`src/rtl/rv_wb_sched_pkg.sv`:
```
// Shared types and defaults for the write-back scheduler: LLU result record,
// sizing defaults and the write-port source select.
package rv_wb_sched_pkg;

  typedef struct packed {
    logic [4:0]  rd;
    logic [31:0] data;
  } t_llu_res;

  localparam int LLU_MAX_OUT_DEF = 4;
  localparam int STARVE_MAX_DEF  = 8;

  typedef enum logic [1:0] {
    WB_NONE = 2'd0,
    WB_PIPE = 2'd1,
    WB_LLU  = 2'd2
  } t_wb_src;

endpackage

```
`src/rtl/rv_wb_sched_if.sv`:
```
// Decode, Q104H write-back, LLU result and RF write-port signals of the scheduler.
// slave is the scheduler side, master the pipeline/LLU/RF side.
interface rv_wb_sched_if;
  logic [4:0]  rs1_Q101H;
  logic [4:0]  rs2_Q101H;
  logic [4:0]  rd_Q101H;
  logic        llu_issue_Q101H;
  logic        stall_Q101H;
  logic        reg_write_en_Q104H;
  logic [4:0]  rd_Q104H;
  logic [31:0] wb_data_Q104H;
  logic        llu_valid;
  logic [4:0]  llu_rd;
  logic [31:0] llu_data;
  logic        llu_ready;
  logic        rf_we;
  logic [4:0]  rf_rd;
  logic [31:0] rf_wdata;
  logic [31:0] pending_mask;

  modport slave (
    input  rs1_Q101H, rs2_Q101H, rd_Q101H, llu_issue_Q101H,
    input  reg_write_en_Q104H, rd_Q104H, wb_data_Q104H,
    input  llu_valid, llu_rd, llu_data,
    output stall_Q101H, llu_ready, rf_we, rf_rd, rf_wdata, pending_mask
  );

  modport master (
    output rs1_Q101H, rs2_Q101H, rd_Q101H, llu_issue_Q101H,
    output reg_write_en_Q104H, rd_Q104H, wb_data_Q104H,
    output llu_valid, llu_rd, llu_data,
    input  stall_Q101H, llu_ready, rf_we, rf_rd, rf_wdata, pending_mask
  );
endinterface

```
`src/rtl/rv_wb_fifo.sv`:
```
// Small FIFO of LLU results; head is registered storage (no fall-through).
// Push while full is accepted only together with a pop.
module rv_wb_fifo
  import rv_wb_sched_pkg::*;
#(
  parameter int DEPTH = 2
) (
  input  logic     clk,
  input  logic     rst,
  input  logic     push,
  input  logic     pop,
  input  t_llu_res din,
  output logic     full,
  output logic     empty,
  output t_llu_res head
);
  localparam int PW = (DEPTH > 1) ? $clog2(DEPTH) : 1;
  localparam int CW = $clog2(DEPTH + 1);

  t_llu_res        mem_q [DEPTH];
  logic [PW-1:0]   wr_ptr_q, wr_ptr_d;
  logic [PW-1:0]   rd_ptr_q, rd_ptr_d;
  logic [CW-1:0]   cnt_q, cnt_d;
  logic            do_push, do_pop;

  assign full    = (cnt_q == CW'(DEPTH));
  assign empty   = (cnt_q == '0);
  assign head    = mem_q[rd_ptr_q];
  assign do_pop  = pop && !empty;
  assign do_push = push && (!full || do_pop);

  always_comb begin
    wr_ptr_d = wr_ptr_q;
    rd_ptr_d = rd_ptr_q;
    cnt_d    = cnt_q;
    if (do_push) wr_ptr_d = (wr_ptr_q == PW'(DEPTH - 1)) ? '0 : wr_ptr_q + 1'b1;
    if (do_pop)  rd_ptr_d = (rd_ptr_q == PW'(DEPTH - 1)) ? '0 : rd_ptr_q + 1'b1;
    case ({do_push, do_pop})
      2'b10:   cnt_d = cnt_q + 1'b1;
      2'b01:   cnt_d = cnt_q - 1'b1;
      default: cnt_d = cnt_q;
    endcase
  end

  always_ff @(posedge clk or negedge rst) begin
    if (!rst) begin
      wr_ptr_q <= '0;
      rd_ptr_q <= '0;
      cnt_q    <= '0;
    end else begin
      wr_ptr_q <= wr_ptr_d;
      rd_ptr_q <= rd_ptr_d;
      cnt_q    <= cnt_d;
    end
  end

  // Payload needs no reset: the count gates visibility.
  always_ff @(posedge clk) begin
    if (do_push) mem_q[wr_ptr_q] <= din;
  end
endmodule

```
`src/rtl/rv_wb_sched.sv`:
```
// Write-back scheduler: main pipe has priority on the RF write port, LLU results
// drain from a 2-entry buffer; a scoreboard of LLU destinations stalls decode.
module rv_wb_sched
  import rv_wb_sched_pkg::*;
#(
  parameter int LLU_MAX_OUT = LLU_MAX_OUT_DEF,
  parameter int STARVE_MAX  = STARVE_MAX_DEF
) (
  input logic         clk,
  input logic         rst,
  rv_wb_sched_if.slave bus
);
  localparam int OW = $clog2(LLU_MAX_OUT + 1);
  localparam int SW = $clog2(STARVE_MAX + 1);

  logic [31:0]   mask_q, mask_d;
  logic [OW-1:0] out_q, out_d;
  logic [SW-1:0] stv_q, stv_d;

  t_llu_res head, din;
  logic     full, empty, push, pop;
  logic     pipe_wr, starve, raw, waw, lim, stall, issue_ok;
  t_wb_src  src;

  assign din.rd   = bus.llu_rd;
  assign din.data = bus.llu_data;

  rv_wb_fifo #(.DEPTH(2)) u_fifo (
    .clk   (clk),
    .rst   (rst),
    .push  (push),
    .pop   (pop),
    .din   (din),
    .full  (full),
    .empty (empty),
    .head  (head)
  );

  // Outputs are forced safe while reset is held, independent of the inputs.
  assign pipe_wr  = bus.reg_write_en_Q104H && (bus.rd_Q104H != 5'd0);
  assign pop      = rst && !pipe_wr && !empty;
  assign push     = bus.llu_valid && bus.llu_ready;
  assign src      = pipe_wr ? WB_PIPE : (pop ? WB_LLU : WB_NONE);

  assign bus.llu_ready = rst && !full;

  always_comb begin
    bus.rf_we    = 1'b0;
    bus.rf_rd    = 5'd0;
    bus.rf_wdata = 32'd0;
    case (src)
      WB_PIPE: begin
        bus.rf_we    = rst;
        bus.rf_rd    = bus.rd_Q104H;
        bus.rf_wdata = bus.wb_data_Q104H;
      end
      WB_LLU: begin
        bus.rf_we    = (head.rd != 5'd0);
        bus.rf_rd    = head.rd;
        bus.rf_wdata = head.data;
      end
      default: ;
    endcase
  end

  assign starve   = (stv_q == SW'(STARVE_MAX));
  assign raw      = ((bus.rs1_Q101H != 5'd0) && mask_q[bus.rs1_Q101H]) ||
                    ((bus.rs2_Q101H != 5'd0) && mask_q[bus.rs2_Q101H]);
  assign waw      = (bus.rd_Q101H != 5'd0) && mask_q[bus.rd_Q101H];
  assign lim      = bus.llu_issue_Q101H && (out_q == OW'(LLU_MAX_OUT));
  assign stall    = !rst || raw || waw || lim || starve;
  assign issue_ok = bus.llu_issue_Q101H && !stall;

  assign bus.stall_Q101H  = stall;
  assign bus.pending_mask = mask_q;

  always_comb begin
    mask_d = mask_q;
    if (pop && (head.rd != 5'd0))                mask_d[head.rd] = 1'b0;
    if (issue_ok && (bus.rd_Q101H != 5'd0))      mask_d[bus.rd_Q101H] = 1'b1;

    case ({issue_ok, pop})
      2'b10:   out_d = out_q + 1'b1;
      2'b01:   out_d = out_q - 1'b1;
      default: out_d = out_q;
    endcase

    if (empty || pop) stv_d = '0;
    else if (!starve) stv_d = stv_q + 1'b1;
    else              stv_d = stv_q;
  end

  always_ff @(posedge clk or negedge rst) begin
    if (!rst) begin
      mask_q <= '0;
      out_q  <= '0;
      stv_q  <= '0;
    end else begin
      mask_q <= mask_d;
      out_q  <= out_d;
      stv_q  <= stv_d;
    end
  end
endmodule

```
`src/flat_wrapper.sv`:
```
// flat-port wrapper written by rule: the top's interface ports become plain ports
module rv_wb_sched_flat import rv_wb_sched_pkg::*;
#(
  parameter int LLU_MAX_OUT = LLU_MAX_OUT_DEF,
  parameter int STARVE_MAX  = STARVE_MAX_DEF
)
  (clk, rst, bus_rs1_Q101H, bus_rs2_Q101H, bus_rd_Q101H, bus_llu_issue_Q101H, bus_reg_write_en_Q104H, bus_rd_Q104H, bus_wb_data_Q104H, bus_llu_valid, bus_llu_rd, bus_llu_data, bus_stall_Q101H, bus_llu_ready, bus_rf_we, bus_rf_rd, bus_rf_wdata, bus_pending_mask);
  rv_wb_sched_if bus_i ();
  input logic clk;
  input logic rst;
  input wire logic [$bits(bus_i.rs1_Q101H)-1:0] bus_rs1_Q101H;
  input wire logic [$bits(bus_i.rs2_Q101H)-1:0] bus_rs2_Q101H;
  input wire logic [$bits(bus_i.rd_Q101H)-1:0] bus_rd_Q101H;
  input wire logic [$bits(bus_i.llu_issue_Q101H)-1:0] bus_llu_issue_Q101H;
  input wire logic [$bits(bus_i.reg_write_en_Q104H)-1:0] bus_reg_write_en_Q104H;
  input wire logic [$bits(bus_i.rd_Q104H)-1:0] bus_rd_Q104H;
  input wire logic [$bits(bus_i.wb_data_Q104H)-1:0] bus_wb_data_Q104H;
  input wire logic [$bits(bus_i.llu_valid)-1:0] bus_llu_valid;
  input wire logic [$bits(bus_i.llu_rd)-1:0] bus_llu_rd;
  input wire logic [$bits(bus_i.llu_data)-1:0] bus_llu_data;
  output wire logic [$bits(bus_i.stall_Q101H)-1:0] bus_stall_Q101H;
  output wire logic [$bits(bus_i.llu_ready)-1:0] bus_llu_ready;
  output wire logic [$bits(bus_i.rf_we)-1:0] bus_rf_we;
  output wire logic [$bits(bus_i.rf_rd)-1:0] bus_rf_rd;
  output wire logic [$bits(bus_i.rf_wdata)-1:0] bus_rf_wdata;
  output wire logic [$bits(bus_i.pending_mask)-1:0] bus_pending_mask;
  assign bus_i.rs1_Q101H = bus_rs1_Q101H;
  assign bus_i.rs2_Q101H = bus_rs2_Q101H;
  assign bus_i.rd_Q101H = bus_rd_Q101H;
  assign bus_i.llu_issue_Q101H = bus_llu_issue_Q101H;
  assign bus_i.reg_write_en_Q104H = bus_reg_write_en_Q104H;
  assign bus_i.rd_Q104H = bus_rd_Q104H;
  assign bus_i.wb_data_Q104H = bus_wb_data_Q104H;
  assign bus_i.llu_valid = bus_llu_valid;
  assign bus_i.llu_rd = bus_llu_rd;
  assign bus_i.llu_data = bus_llu_data;
  assign bus_stall_Q101H = bus_i.stall_Q101H;
  assign bus_llu_ready = bus_i.llu_ready;
  assign bus_rf_we = bus_i.rf_we;
  assign bus_rf_rd = bus_i.rf_rd;
  assign bus_rf_wdata = bus_i.rf_wdata;
  assign bus_pending_mask = bus_i.pending_mask;
  rv_wb_sched #(.LLU_MAX_OUT(LLU_MAX_OUT), .STARVE_MAX(STARVE_MAX)) u_core (.clk(clk), .rst(rst), .bus(bus_i));
endmodule
```
`config.mk`:
```
export PLATFORM = ihp-sg13g2
export DESIGN_NAME = rv_wb_sched_flat
export DESIGN_NICKNAME = d
export VERILOG_FILES = /design/src/rtl/rv_wb_sched_pkg.sv /design/src/rtl/rv_wb_sched_if.sv /design/src/rtl/rv_wb_fifo.sv /design/src/rtl/rv_wb_sched.sv /design/src/flat_wrapper.sv
export SDC_FILE = /design/constraint.sdc
export NUM_CORES = 1
export LEC_CHECK = 0
export BUFFER_PORTS_ARGS = -buffer_cell sg13g2_buf_2
export CAP_MARGIN = 10
export CORE_MARGIN = 30
export CORE_UTILIZATION = 30
export CTS_BUF_LIST = sg13g2_buf_4 sg13g2_buf_8
export DETAILED_ROUTE_END_ITERATION = 10
export SLEW_MARGIN = 30
export SYNTH_ARGS = -nofsm -noshare
export SYNTH_HDL_FRONTEND = slang
export SYNTH_SLANG_ARGS = --single-unit
```
`constraint.sdc`:
```
create_clock -name clk -period 2 [get_ports clk]
set_input_delay 0.4 -clock clk [delete_from_list [all_inputs] [get_ports clk]]
set_output_delay 0.4 -clock clk [all_outputs]
set_load 0.005 [all_outputs]
```
# After elaboration in Yosys (flattened, before gate mapping)
# Memory sizes are Yosys's and may differ from the RTL's.
# Cells that the tools add are included.
# op_classes
n_reduce_logical,36
magnitude_cmp,6
muxes,25
n_addsub,7
eq_ne,10
bitwise_logic,3
# op_table
operator,n
2-to-1 mux 32 bit,2
one-hot mux 32 bit (2 select lines),1
bitwise AND 32 bit,1
inverter 32 bit,1
OR 32 bit,1
nonzero test 5 bit,5
"less-than comparator 5 x 6 -> 1 bit, second input constant",4
logical AND 1 bit,16
binary-select mux 1 bit (select 5 bit),3
demux 1 bit (select 5 bit),2
">= comparator 5 x 1 -> 1 bit, second input constant",2
one-hot mux 5 bit (2 select lines),1
2-to-1 mux 1 bit,9
"== test 2 bit, second input constant",4
2-to-1 mux 4 bit,2
logical OR 1 bit,7
"== test 2 x 1 -> 1 bit, second input constant",3
one-hot mux 3 bit (2 select lines),1
logical NOT 1 bit,5
"adder 4 x 1 -> 4 bit, second input constant",1
"== test 4 bit, second input constant",1
2-to-1 mux 2 bit,2
one-hot mux 2 bit (2 select lines),1
nonzero test 2 bit,2
9 further kinds,10
# totals
elab_cells,94
register_bits,43
output_inout_bits,72
mem_bits_rw,74
n_memories,1
# mem_list
memory,depth,word_bits,read_ports,rd_clocked_by_memory_dff,write_ports,line,text
u_core.u_fifo.mem_q,2,37,1,0,1,rv_wb_fifo.sv:20,t_llu_res mem_q [DEPTH];

# Logic depth before layout (Yosys ltp)
# Gate-level depths: netlist of run 1.
# logic_depth
ltp_word,12
depth_mapped,12

# Hierarchy
# A second synthesis of run 1 with hierarchy kept.
# hier_totals
hier_cells,613
area_unflattened_um2,12214.7
# modules_own_cells
mod,area_per_inst_um2,cells_per_inst,seq_area_each_um2,instances
rv_wb_fifo,6422.9,223,3821.1,1
rv_wb_sched,5791.8,390,1861.6,1

# Worst setup path after synthesis of run 1
# OpenSTA, ideal clock, no wires.
# synth_path
path_type,input to output
from,in bus_rd_Q104H[4]
to,out bus_rf_wdata[10]
path_stages,8
n_path_buf,2
arrival_time_ps,1301
path_slack_ps,299
cell_sequence,nor4_1 a21oi_1 nand2b_1 nor2_1 buf_1 buf_1 a22oi_1 inv_1
# synth_via
elab_chain_len,9
elab_cells_between_ends,10
cone_classes,2 x eq/ne; 3 x mux; 5 x reduce/logical
# synth_lines
element,line,text
"start, declared",flat_wrapper.sv:16,input wire logic [$bits(bus_i.rd_Q104H)-1:0] bus_rd_Q104H;
nonzero test 5 bit *,rv_wb_sched.sv:40,assign pipe_wr = bus.reg_write_en_Q104H && (bus.rd_Q104H != 5'd0);
logical AND 1 bit *,rv_wb_sched.sv:40,
logical NOT 1 bit,rv_wb_sched.sv:41,assign pop = rst && !pipe_wr && !empty;
logical AND 1 bit (2 in a row),rv_wb_sched.sv:41,
2-to-1 mux 2 bit,rv_wb_sched.sv:43,assign src = pipe_wr ? WB_PIPE : (pop ? WB_LLU : WB_NONE);
2-to-1 mux 2 bit *,rv_wb_sched.sv:43,
== test 2 bit / == test 2 x 1 -> 1 bit (equally long branches),rv_wb_sched.sv:51,case (src)
one-hot mux 32 bit (2 select lines) *,rv_wb_sched.sv:51,
"end, declared",flat_wrapper.sv:25,output wire logic [$bits(bus_i.rf_wdata)-1:0] bus_rf_wdata;
# Mark *: on every way between the ends. The rest lies on a longest branch, timed or not.

# Final worst setup path of run 1
# layout_path
from,in bus_rs1_Q101H[1]
to,out bus_stall_Q101H
# layout_via
elab_chain_len,8
elab_cells_between_ends,9
cone_classes,2 x mux; 7 x reduce/logical
# layout_lines
element,line,text
"start, declared",flat_wrapper.sv:11,input wire logic [$bits(bus_i.rs1_Q101H)-1:0] bus_rs1_Q101H;
binary-select mux 1 bit (select 5 bit),rv_wb_sched.sv:67,assign raw = ((bus.rs1_Q101H != 5'd0) && mask_q[bus.rs1_Q101H]) ||
2-to-1 mux 1 bit (implied by the code),rv_wb_sched.sv:67,
logical AND 1 bit *,rv_wb_sched.sv:67,
logical OR 1 bit *,rv_wb_sched.sv:67,
logical OR 1 bit * (4 in a row),rv_wb_sched.sv:71,assign stall = !rst || raw || waw || lim || starve;
"end, declared",flat_wrapper.sv:21,output wire logic [$bits(bus_i.stall_Q101H)-1:0] bus_stall_Q101H;
# Mark *: on every way between the ends. The rest lies on a longest branch, timed or not. The select of a mux whose other input is x is not followed.

==> flow_summary.json, run 1 <==
{
  "routed_wl_mm": 30.5,
  "multi_input_area_um2": 5640,
  "grt_max_degree": 17,
  "pre_cts_ws_ns": 0.0482,
  "num_rows": 53,
  "numCtsBuffers": 49,
  "area_growth_syn_to_layout_pct": 27.9,
  "fin_skew_ns": 0.00842,
  "initial_core_util_pct": 30.2,
  "port_buffers": 164,
  "grt_pass1_wl_mm": 45.1,
  "drv_fanout": 1,
  "critPathTopFamily": "buffers and inverters",
  "netlist_area_um2": 12100,
  "layout-drive-gt1-share_pct": 24.8,
  "detail-route-antenna-nets": 0,
  "die_width_um": 261,
  "syn_avg_cell_area_um2": 18.2,
  "crit_chain": "buf_2, buf_2, mux2_1, or3_1, nand3_1, a21oi_1, a21oi_2, nand2_1, buf_2",
  "cts_tree": "built",
  "cap_viol_max_count": 0,
  "fin_ws_ns": 0.0839,
  "critPathLaunchType": "input port",
  "leakagePower_nw": 1640,
  "die_h_um": 261,
  "crit_type": "input port to primary output",
  "highest_layer": "Metal5",
  "tns_ns": 0,
  "setup.worst_path.start": "bus_rs1_Q101H[1]",
  "crit_path_end_kind": "primary output",
  "nWellTaps": 0,
  "viasPerCell": 5.85,
  "fin_total_pwr_mw": 10.1,
  "drc": 0,
  "htreeDepth": 5,
  "dp_cells": 920,
  "ir_drop_v": 0.00918,
  "cts_root_buf": "buf_8",
  "io_pins": 166,
  "ys_warn_count": 1,
  "post_drt_wl_per_cell_um": 31.0,
  "ys.flop_type": "dfrbpq_1",
  "cp_slowest_stage_delay_ns": 0.19,
  "setup_viol": 0,
  "n_antenna_cell": 0,
  "ys_seq_area_share_pct": 46.8,
  "fill_cells": 2533,
  "worstReg2RegStart": "u_core.bus.pending_mask[3]$_DFF_PN0_",
  "cts.clk_slew.worst_paths_ns": 0.02,
  "cp_max_fo": 8,
  "finalCriticalPeriod_ns": 1.92,
  "vias": 5743,
  "status": "finished, violations left",
  "gp_congestion": 0.599,
  "rsz0062_at_grt": "false",
  "timing.fmax_ghz": 0.522,
  "die_area_um2": 68200,
  "synth_area_leaders": "dfrbpq_1, mux2_1, o21ai_1",
  "clockBufferDepth": 3,
  "max_slew_margin_pct": 83.0,
  "ys_seq_elements": 116,
  "finalHoldViolCount": 0,
  "holdBufCountCts": 0,
  "route.metal4.wl_um": 461,
  "path_buf_inv": 3,
  "antenna_found_initial": 0,
  "instances_no_fill": 981,
  "dp_hpwl_mm": 24.5,
  "worstMarginPinSlew_ns": 0.425,
  "finalCritPeriodShare_pct": 95.8,
  "cp_slowest_cell": "mux2_1",
  "cp_data_arrival_time_ns": 1.52,
  "violations": "max-fanout violations",
  "cts.sinks": 116,
  "finalNetCount": 1065,
  "drtIter0Drc": 266,
  "hp-start": "bus_llu_rd[0]",
  "hp-class": "input port to register",
  "wl_metal3_mm": 15.8,
  "clk_latency_ns": 0.30,
  "synth_top_cell_by_area": "dfrbpq_1",
  "drtPass1Iterations": 4,
  "wl_metal2_mm": 14.1,
  "grt_pass1_vias": 6043,
  "slew_violations": 0,
  "final_util_pct": 38.6,
  "cp.required_ns": 1.60,
  "critical_path.most_common_cell": "buf_2",
  "track_usage_pct": 5.85,
  "seqCellArea_um2": 5680,
  "grt_overflow": 0,
  "power_density_nw_per_um2": 651,
  "yosysUniqueCellTypes": 35,
  "core_um2": 40200,
  "syn_inst": 665,
  "synth_top_area_share_pct": 46.8
}
[tightest hold or removal path: cells and delay by family]
family | cells | cell delay [ns]
buffers and inverters | 1 | 0.06
AND/OR/NAND/NOR | 1 | 0.03
AO/OA/AOI/OAI | 1 | 0.04
[state kept, by name, indices dropped and copies added (netlist names)]
signal                   cells
u_core.u_fifo.wr_ptr_q       1
u_core.u_fifo.cnt_q          2
u_core.u_fifo.rd_ptr_q       1
u_core.bus.pending_mask     31
u_core.out_q                 3
u_core.stv_q                 4
u_core.u_fifo.mem_q         74
[cell usage in the layout (no fill, tap or decap), types with 10 or more instances in the layout]
| cell | instances |
|---|---|
| nand2b_1 | 12 |
| nor2b_1 | 10 |
| buf_8 | 55 |
| nor2_1 | 17 |
| buf_1 | 43 |
| dfrbpq_1 | 116 |
| nand3_1 | 17 |
| inv_1 | 66 |
| nand2_1 | 51 |
| nor3_1 | 10 |
| mux4_1 | 11 |
| mux2_1 | 124 |
| o21ai_1 | 74 |
| buf_2 | 174 |
| a22oi_1 | 45 |
| tiehi | 74 |
| and2_1 | 11 |
[report_power, final]
group / internal (mW) / switching (mW)
Combinational: 1.40 / 1.09
Clock: 1.80 / 0.833
Sequential: 4.49 / 0.481
[metal layers]
metal / GRT usage (%) / vias to the layer above
Metal1: - / 3020
Metal2: 12.6 / 2620
Metal3: 10.9 / 97
Metal4: 0 / 6
Metal5: 0 / -
[final cells by class]
| cell class | instances | share of cell area (%) |
|---|---|---|
| tie cells | 75 | 3.51 |
| multi-input cells | 445 | 36.4 |
| inverters | 55 | 1.94 |
| repair buffers | 229 | 13.7 |
| clock buffers | 49 | 7.45 |
| flip-flops and latches | 116 | 36.6 |
| clock inverters | 12 | 0.421 |
[final timing paths]
kind,endpoint,cells after the start,slack [ns]
worst max-delay path,bus_stall_Q101H,9,0.08
worst min-delay path,u_core.u_fifo.mem_q[0][32]$_DFFE_PP_,3,0.28
worst max register to register,u_core.bus.pending_mask[3]$_DFF_PN0_,8,0.37
worst min register to register,u_core.u_fifo.wr_ptr_q$_DFFE_PN0P_,1,0.30
max in group asynchronous,u_core.bus.pending_mask[2]$_DFF_PN0_,4,1.07
min in group asynchronous,u_core.u_fifo.rd_ptr_q$_DFFE_PN0P_,2,0.53
[cell usage after synthesis, types with 2 or more instances]
| library cell | count |
|---|---|
| a21o_1 | 4 |
| a21oi_1 | 9 |
| a221oi_1 | 5 |
| a22oi_1 | 45 |
| and2_1 | 11 |
| and3_1 | 4 |
| and4_1 | 4 |
| buf_1 | 29 |
| buf_2 | 6 |
| buf_4 | 7 |
| buf_8 | 4 |
| dfrbpq_1 | 116 |
| inv_1 | 54 |
| mux2_1 | 126 |
| mux4_1 | 11 |
| nand2_1 | 52 |
| nand2b_1 | 12 |
| nand3_1 | 17 |
| nand3b_1 | 3 |
| nand4_1 | 8 |
| nor2_1 | 18 |
| nor2b_1 | 10 |
| nor3_1 | 10 |
| nor4_1 | 6 |
| o21ai_1 | 74 |
| or2_1 | 4 |
| or3_1 | 2 |
| xnor2_1 | 7 |
[stage by stage]
stage / hold slack [ns] / area [um2]
3_5_place_dp: 0.290 / 14300
2_1_floorplan: 0.272 / 12700
6_report: 0.276 / 15500
4_1_cts: 0.262 / 15500
3_3_place_gp: 0.286 / 14300
5_1_grt: 0.250 / 15500
[cell families after synthesis]
kind of cell | synth area share, %
multiplexers | 22.3
buffers and inverters | 6.66
flip-flops | 46.8
AND/OR/NAND/NOR | 11.8
XOR/XNOR | 0.957
other | 0.120
AO/OA/AOI/OAI | 11.4
[timing repair]
item,CTS,global route
gates resized for setup,0,8
setup buffers,0,0
setup endpoints to repair,0,31
Note: power is estimated with default switching activity, not from simulation.
==> run 2: changes to the inputs <==
--- a/config.mk
+++ b/config.mk
@@ -11,6 +11,7 @@
 export CORE_UTILIZATION = 30
 export CTS_BUF_LIST = sg13g2_buf_4 sg13g2_buf_8
 export DETAILED_ROUTE_END_ITERATION = 10
+export PLACE_DENSITY = 0.46
 export SLEW_MARGIN = 30
 export SYNTH_ARGS = -nofsm -noshare
 export SYNTH_HDL_FRONTEND = slang
==> run 2 against run 1 <==
Compared with the run above: the run still ends with max-fanout violations unresolved; fmax increased by 1.6%; hold slack got worse by 0.0012 ns; via count shrank 1.3%; worst setup slack gained 0.031 ns.
==> flow_summary.json, run 2 (synthesis gave the netlist of run 1 again) <==
{
  "vias": 5668,
  "fill_cells": 2600,
  "area_growth_syn_to_layout_pct": 27.3,
  "drv_fanout": 1,
  "slew_violations": 0,
  "placed_area_um2": 14200,
  "cp_data_arrival_time_ns": 1.49,
  "violations": "max-fanout violations",
  "detail-route-antenna-nets": 0,
  "fin_area_um2": 15400,
  "power_density_nw_per_um2": 652,
  "htreeDepth": 5,
  "final_util_pct": 38.4,
  "status": "finished, violations left",
  "drtPass1Iterations": 4,
  "die_area_um2": 68200,
  "num_rows": 53,
  "dp_cells": 921,
  "die_h_um": 261,
  "post_drt_wl_per_cell_um": 31.7,
  "drtIter0Drc": 192,
  "grt_pass1_vias": 6181,
  "holdBufCountCts": 0,
  "finalHoldViolCount": 0,
  "die_width_um": 261,
  "cts.clk_slew.worst_paths_ns": 0.02,
  "max_slew_margin_pct": 84.6,
  "tns_ns": 0,
  "final_common_cell": "buf_2",
  "grt_overflow": 0,
  "grt_max_degree": 17,
  "leakagePower_nw": 1630,
  "nWellTaps": 0,
  "ir_drop_v": 0.00735,
  "cap_viol_max_count": 0,
  "setup_viol": 0,
  "finalCritPeriodShare_pct": 94.3,
  "largest_register_ffs": 74,
  "clk_latency_ns": 0.30,
  "cts.sinks": 116,
  "seqCellArea_um2": 5680,
  "gp_congestion": 0.565,
  "initial_core_util_pct": 30.2,
  "route.metal4.wl_um": 527,
  "wl_metal2_mm": 15.6,
  "drc": 0,
  "clockBufferDepth": 3,
  "port_buffers": 164,
  "cp.required_ns": 1.60,
  "finalNetCount": 1066,
  "io_pins": 166,
  "layout-drive-gt1-share_pct": 24.0,
  "critPathLaunchType": "input port",
  "grt_pass1_wl_mm": 46.0,
  "cp_max_fo": 8,
  "fin_skew_ns": 0.00700,
  "viasPerCell": 5.77,
  "mostFrequentLayoutCells": "buf_2, mux2_1, dfrbpq_1, o21ai_1, tiehi",
  "instances_no_fill": 982,
  "wl_metal3_mm": 15.0,
  "finalCriticalPeriod_ns": 1.89,
  "antenna_found_initial": 0,
  "track_usage_pct": 6.01,
  "worstMarginPinSlew_ns": 0.385,
  "numCtsBuffers": 49,
  "core_um2": 40200,
  "timing.fmax_ghz": 0.531,
  "crit_type": "input port to primary output",
  "crit_path_end_kind": "primary output",
  "cts_tree": "built",
  "routed_wl_mm": 31.1,
  "top_register": "u_core.u_fifo.mem_q",
  "cts_root_buf": "buf_8",
  "hp-class": "input port to register",
  "multi_input_area_um2": 5630,
  "dp_hpwl_mm": 25.2,
  "n_antenna_cell": 0
}
[run 2: stage by stage]
step	power, mW	worst slack [ns]	hold slack (ns)
after floorplan	6.55	0.299	0.272
after global placement	7.49	0.0830	0.286
after detailed placement	7.47	0.0797	0.287
after CTS	10.2	0.00993	0.251
after global routing	10.6	-0.00270	0.252
final	10.1	0.115	0.275
[run 2: worst max-delay path: stages]
cell and delay (ns):
buf_2 0.12, buf_8 0.11, buf_1 0.14, mux4_1 0.16, a22oi_1 0.13, and4_1 0.25, nand2_1 0.08, buf_2 0.09
[run 2: final timing paths]
check / start / slack, ns / to / cells past startpoint
setup / recovery: bus_rd_Q101H[1] / 0.11 / bus_stall_Q101H / 8
hold / removal: bus_llu_rd[0] / 0.28 / u_core.u_fifo.mem_q[0][32]$_DFFE_PP_ / 3
setup reg to reg: u_core.bus.pending_mask[3]$_DFF_PN0_ / 0.51 / u_core.bus.pending_mask[12]$_DFF_PN0_ / 9
hold reg to reg: u_core.u_fifo.wr_ptr_q$_DFFE_PN0P_ / 0.29 / u_core.u_fifo.wr_ptr_q$_DFFE_PN0P_ / 1
max in group asynchronous: rst / 0.80 / u_core.bus.pending_mask[21]$_DFF_PN0_ / 5
min in group asynchronous: rst / 0.34 / u_core.u_fifo.wr_ptr_q$_DFFE_PN0P_ / 1
[run 2: routing by layer]
metal / track usage, % / vias up / part of all wire (%)
Metal5: 0 / - / 0
Metal4: 0 / 0 / 1.7
Metal3: 10.5 / 64 / 48
Metal2: 13.8 / 2586 / 50
Metal1: - / 3018 / -
[run 2: power breakdown]
group / switching (mW) / internal [mW]
clock: 0.835 / 1.81
sequential: 0.472 / 4.49
combinational: 1.08 / 1.39
total: 2.39 / 7.69
[run 2: final cells by class]
cell class              instances  area share [%]
tie cells                      75            3.52
repair buffers                230            13.4
inverters                      55            1.95
clock buffers                  49            7.48
clock inverters                12           0.423
multi-input cells             445            36.5
flip-flops and latches        116            36.8
[run 2: timing repair]
action,4_1_cts,5_1_grt
setup buffers,0,0
endpoints found under the setup margin,6,20
resized for setup,2,6
==> run 3: changes to the inputs <==
--- a/config.mk
+++ b/config.mk
@@ -12,7 +12,7 @@
 export CTS_BUF_LIST = sg13g2_buf_4 sg13g2_buf_8
 export DETAILED_ROUTE_END_ITERATION = 10
 export PLACE_DENSITY = 0.46
-export SLEW_MARGIN = 30
+export SKIP_CTS_REPAIR_TIMING = 1
 export SYNTH_ARGS = -nofsm -noshare
 export SYNTH_HDL_FRONTEND = slang
 export SYNTH_SLANG_ARGS = --single-unit
==> constraint.sdc (replaced) <==
create_clock -name clk -period 2 [get_ports clk]
set_input_delay 0.3 -clock clk [delete_from_list [all_inputs] [get_ports clk]]
set_output_delay 0.3 -clock clk [all_outputs]
set_load 0.005 [all_outputs]
==> run 3 against run 2 <==
Compared with the run above: the run still ends with max-fanout violations unresolved; sequential cell count stayed put; critical path depth did not move; fmax rose by 3.8%; first-iteration DRC count grew 49%; sequential power about the same; hold slack lost 0.10 ns; critical path type is now register to primary output.
==> flow_summary.json, run 3 (synthesis gave the netlist of run 1 again) <==
{
  "clk_latency_ns": 0.30,
  "cts.sinks": 116,
  "nWellTaps": 0,
  "largest_register_ffs": 74,
  "hp-class": "input port to register",
  "cts.clk_slew.worst_paths_ns": 0.02,
  "cap_viol_max_count": 0,
  "mostFrequentLayoutCells": "buf_2, mux2_1, dfrbpq_1, o21ai_1, tiehi",
  "fill_cells": 2575,
  "fin_skew_ns": 0.00565,
  "routed_wl_mm": 30.8,
  "grt_overflow": 0,
  "finalNetCount": 1064,
  "die_area_um2": 68200,
  "detail-route-antenna-nets": 0,
  "post_drt_wl_per_cell_um": 31.4,
  "final_common_cell": "buf_2",
  "wl_metal3_mm": 15.3,
  "max_slew_margin_pct": 82.4,
  "area_growth_syn_to_layout_pct": 26.9,
  "cp_max_fo": 6,
  "track_usage_pct": 5.91,
  "fin_area_um2": 15400,
  "grt_pass1_wl_mm": 45.3,
  "route.metal4.wl_um": 677,
  "cts_tree": "built",
  "pre_cts_ws_ns": 0.179,
  "num_rows": 53,
  "violations": "max-fanout violations",
  "io_pins": 166,
  "grt_pass1_vias": 6088,
  "wl_metal2_mm": 14.8,
  "port_buffers": 164,
  "numCtsBuffers": 49,
  "cp.required_ns": 1.70,
  "clockBufferDepth": 3,
  "antenna_found_initial": 0,
  "cp_data_arrival_time_ns": 1.52,
  "finalCritPeriodShare_pct": 90.8,
  "n_antenna_cell": 0,
  "die_h_um": 261,
  "power_density_nw_per_um2": 652,
  "cts_root_buf": "buf_8",
  "critPathLaunchType": "register",
  "timing.fmax_ghz": 0.551,
  "htreeDepth": 5,
  "finalHoldViolCount": 0,
  "top_register": "u_core.u_fifo.mem_q",
  "status": "finished, violations left",
  "viasPerCell": 5.79,
  "crit_path_end_kind": "primary output",
  "setup_viol": 0,
  "drc": 0,
  "vias": 5675,
  "leakagePower_nw": 1630,
  "fin_ws_ns": 0.184,
  "final_util_pct": 38.3,
  "placed_area_um2": 14200,
  "initial_core_util_pct": 30.2,
  "crit_type": "register to primary output",
  "layout-drive-gt1-share_pct": 23.7,
  "grt_max_degree": 17,
  "drtPass1Iterations": 4,
  "slew_violations": 0,
  "worstMarginPinSlew_ns": 0.441,
  "rsz0062_at_grt": "false",
  "die_width_um": 261,
  "gp_congestion": 0.561,
  "core_um2": 40200,
  "ir_drop_v": 0.0127,
  "drtIter0Drc": 286,
  "tns_ns": 0,
  "dp_hpwl_mm": 24.8,
  "finalCriticalPeriod_ns": 1.82,
  "drv_fanout": 1
}
run 3: cell count changes in the layout (fill, tap and decap cells not counted), sizes merged:
cell  change
buf       -2
run 3: layout make-up:
class                      count  area (um2)  share of cell area (%)
clock buffer                  49        1160                    7.51
clock inverter                12        65.3                   0.424
inverter                      55         301                    1.96
multi-input combinational    445        5630                    36.6
sequential                   116        5680                    36.9
tie                           75         544                    3.53
timing repair buffer         228        2020                    13.1
run 3: per-layer routing:
metal / vias to the layer above / share of wire, % / global-route usage, %
Metal5: - / 0 / 0
Metal4: 0 / 2.2 / 0.0376
Metal3: 86 / 50 / 10.6
Metal2: 2567 / 48 / 13.2
Metal1: 3022 / - / -
run 3: worst paths after layout:
kind	startpoint	end	slack, ns	cells after the start
worst max-delay path	u_core.u_fifo.rd_ptr_q$_DFFE_PN0P_	bus_rf_we	0.18	8
worst min-delay path	bus_llu_rd[0]	u_core.u_fifo.mem_q[0][32]$_DFFE_PP_	0.18	3
worst max register to register	u_core.bus.pending_mask[2]$_DFF_PN0_	u_core.bus.pending_mask[8]$_DFF_PN0_	0.45	9
worst min register to register	u_core.u_fifo.wr_ptr_q$_DFFE_PN0P_	u_core.u_fifo.wr_ptr_q$_DFFE_PN0P_	0.29	1
max in group asynchronous	rst	u_core.bus.pending_mask[21]$_DFF_PN0_	0.77	5
min in group asynchronous	rst	u_core.u_fifo.wr_ptr_q$_DFFE_PN0P_	0.24	1
run 3: per-stage QoR:
| stage | hold WS [ns] | power, mW | std cells |
|---|---|---|---|
| floorplan | 0.272 | 6.55 | 738 |
| global placement | 0.285 | 7.47 | 919 |
| detailed placement | 0.290 | 7.46 | 919 |
| CTS | 0.155 | 10.1 | 980 |
| global route | 0.157 | 10.6 | 980 |
| finish | 0.176 | 10.0 | 980 |
run 3: report_power, final:
part           switching, mW  internal (mW)
Sequential             0.477           4.49
Combinational           1.06           1.37
Clock                  0.836           1.81
run 3: worst max-delay path, stage by stage, from the launching register on:
cell and delay (ns):
dfrbpq_1 0.26, mux2_1 0.29, nor2_1 0.12, nand2_1 0.18
inv_1 0.07, a21oi_1 0.07, o21ai_1 0.09, inv_1 0.05
buf_2 0.09
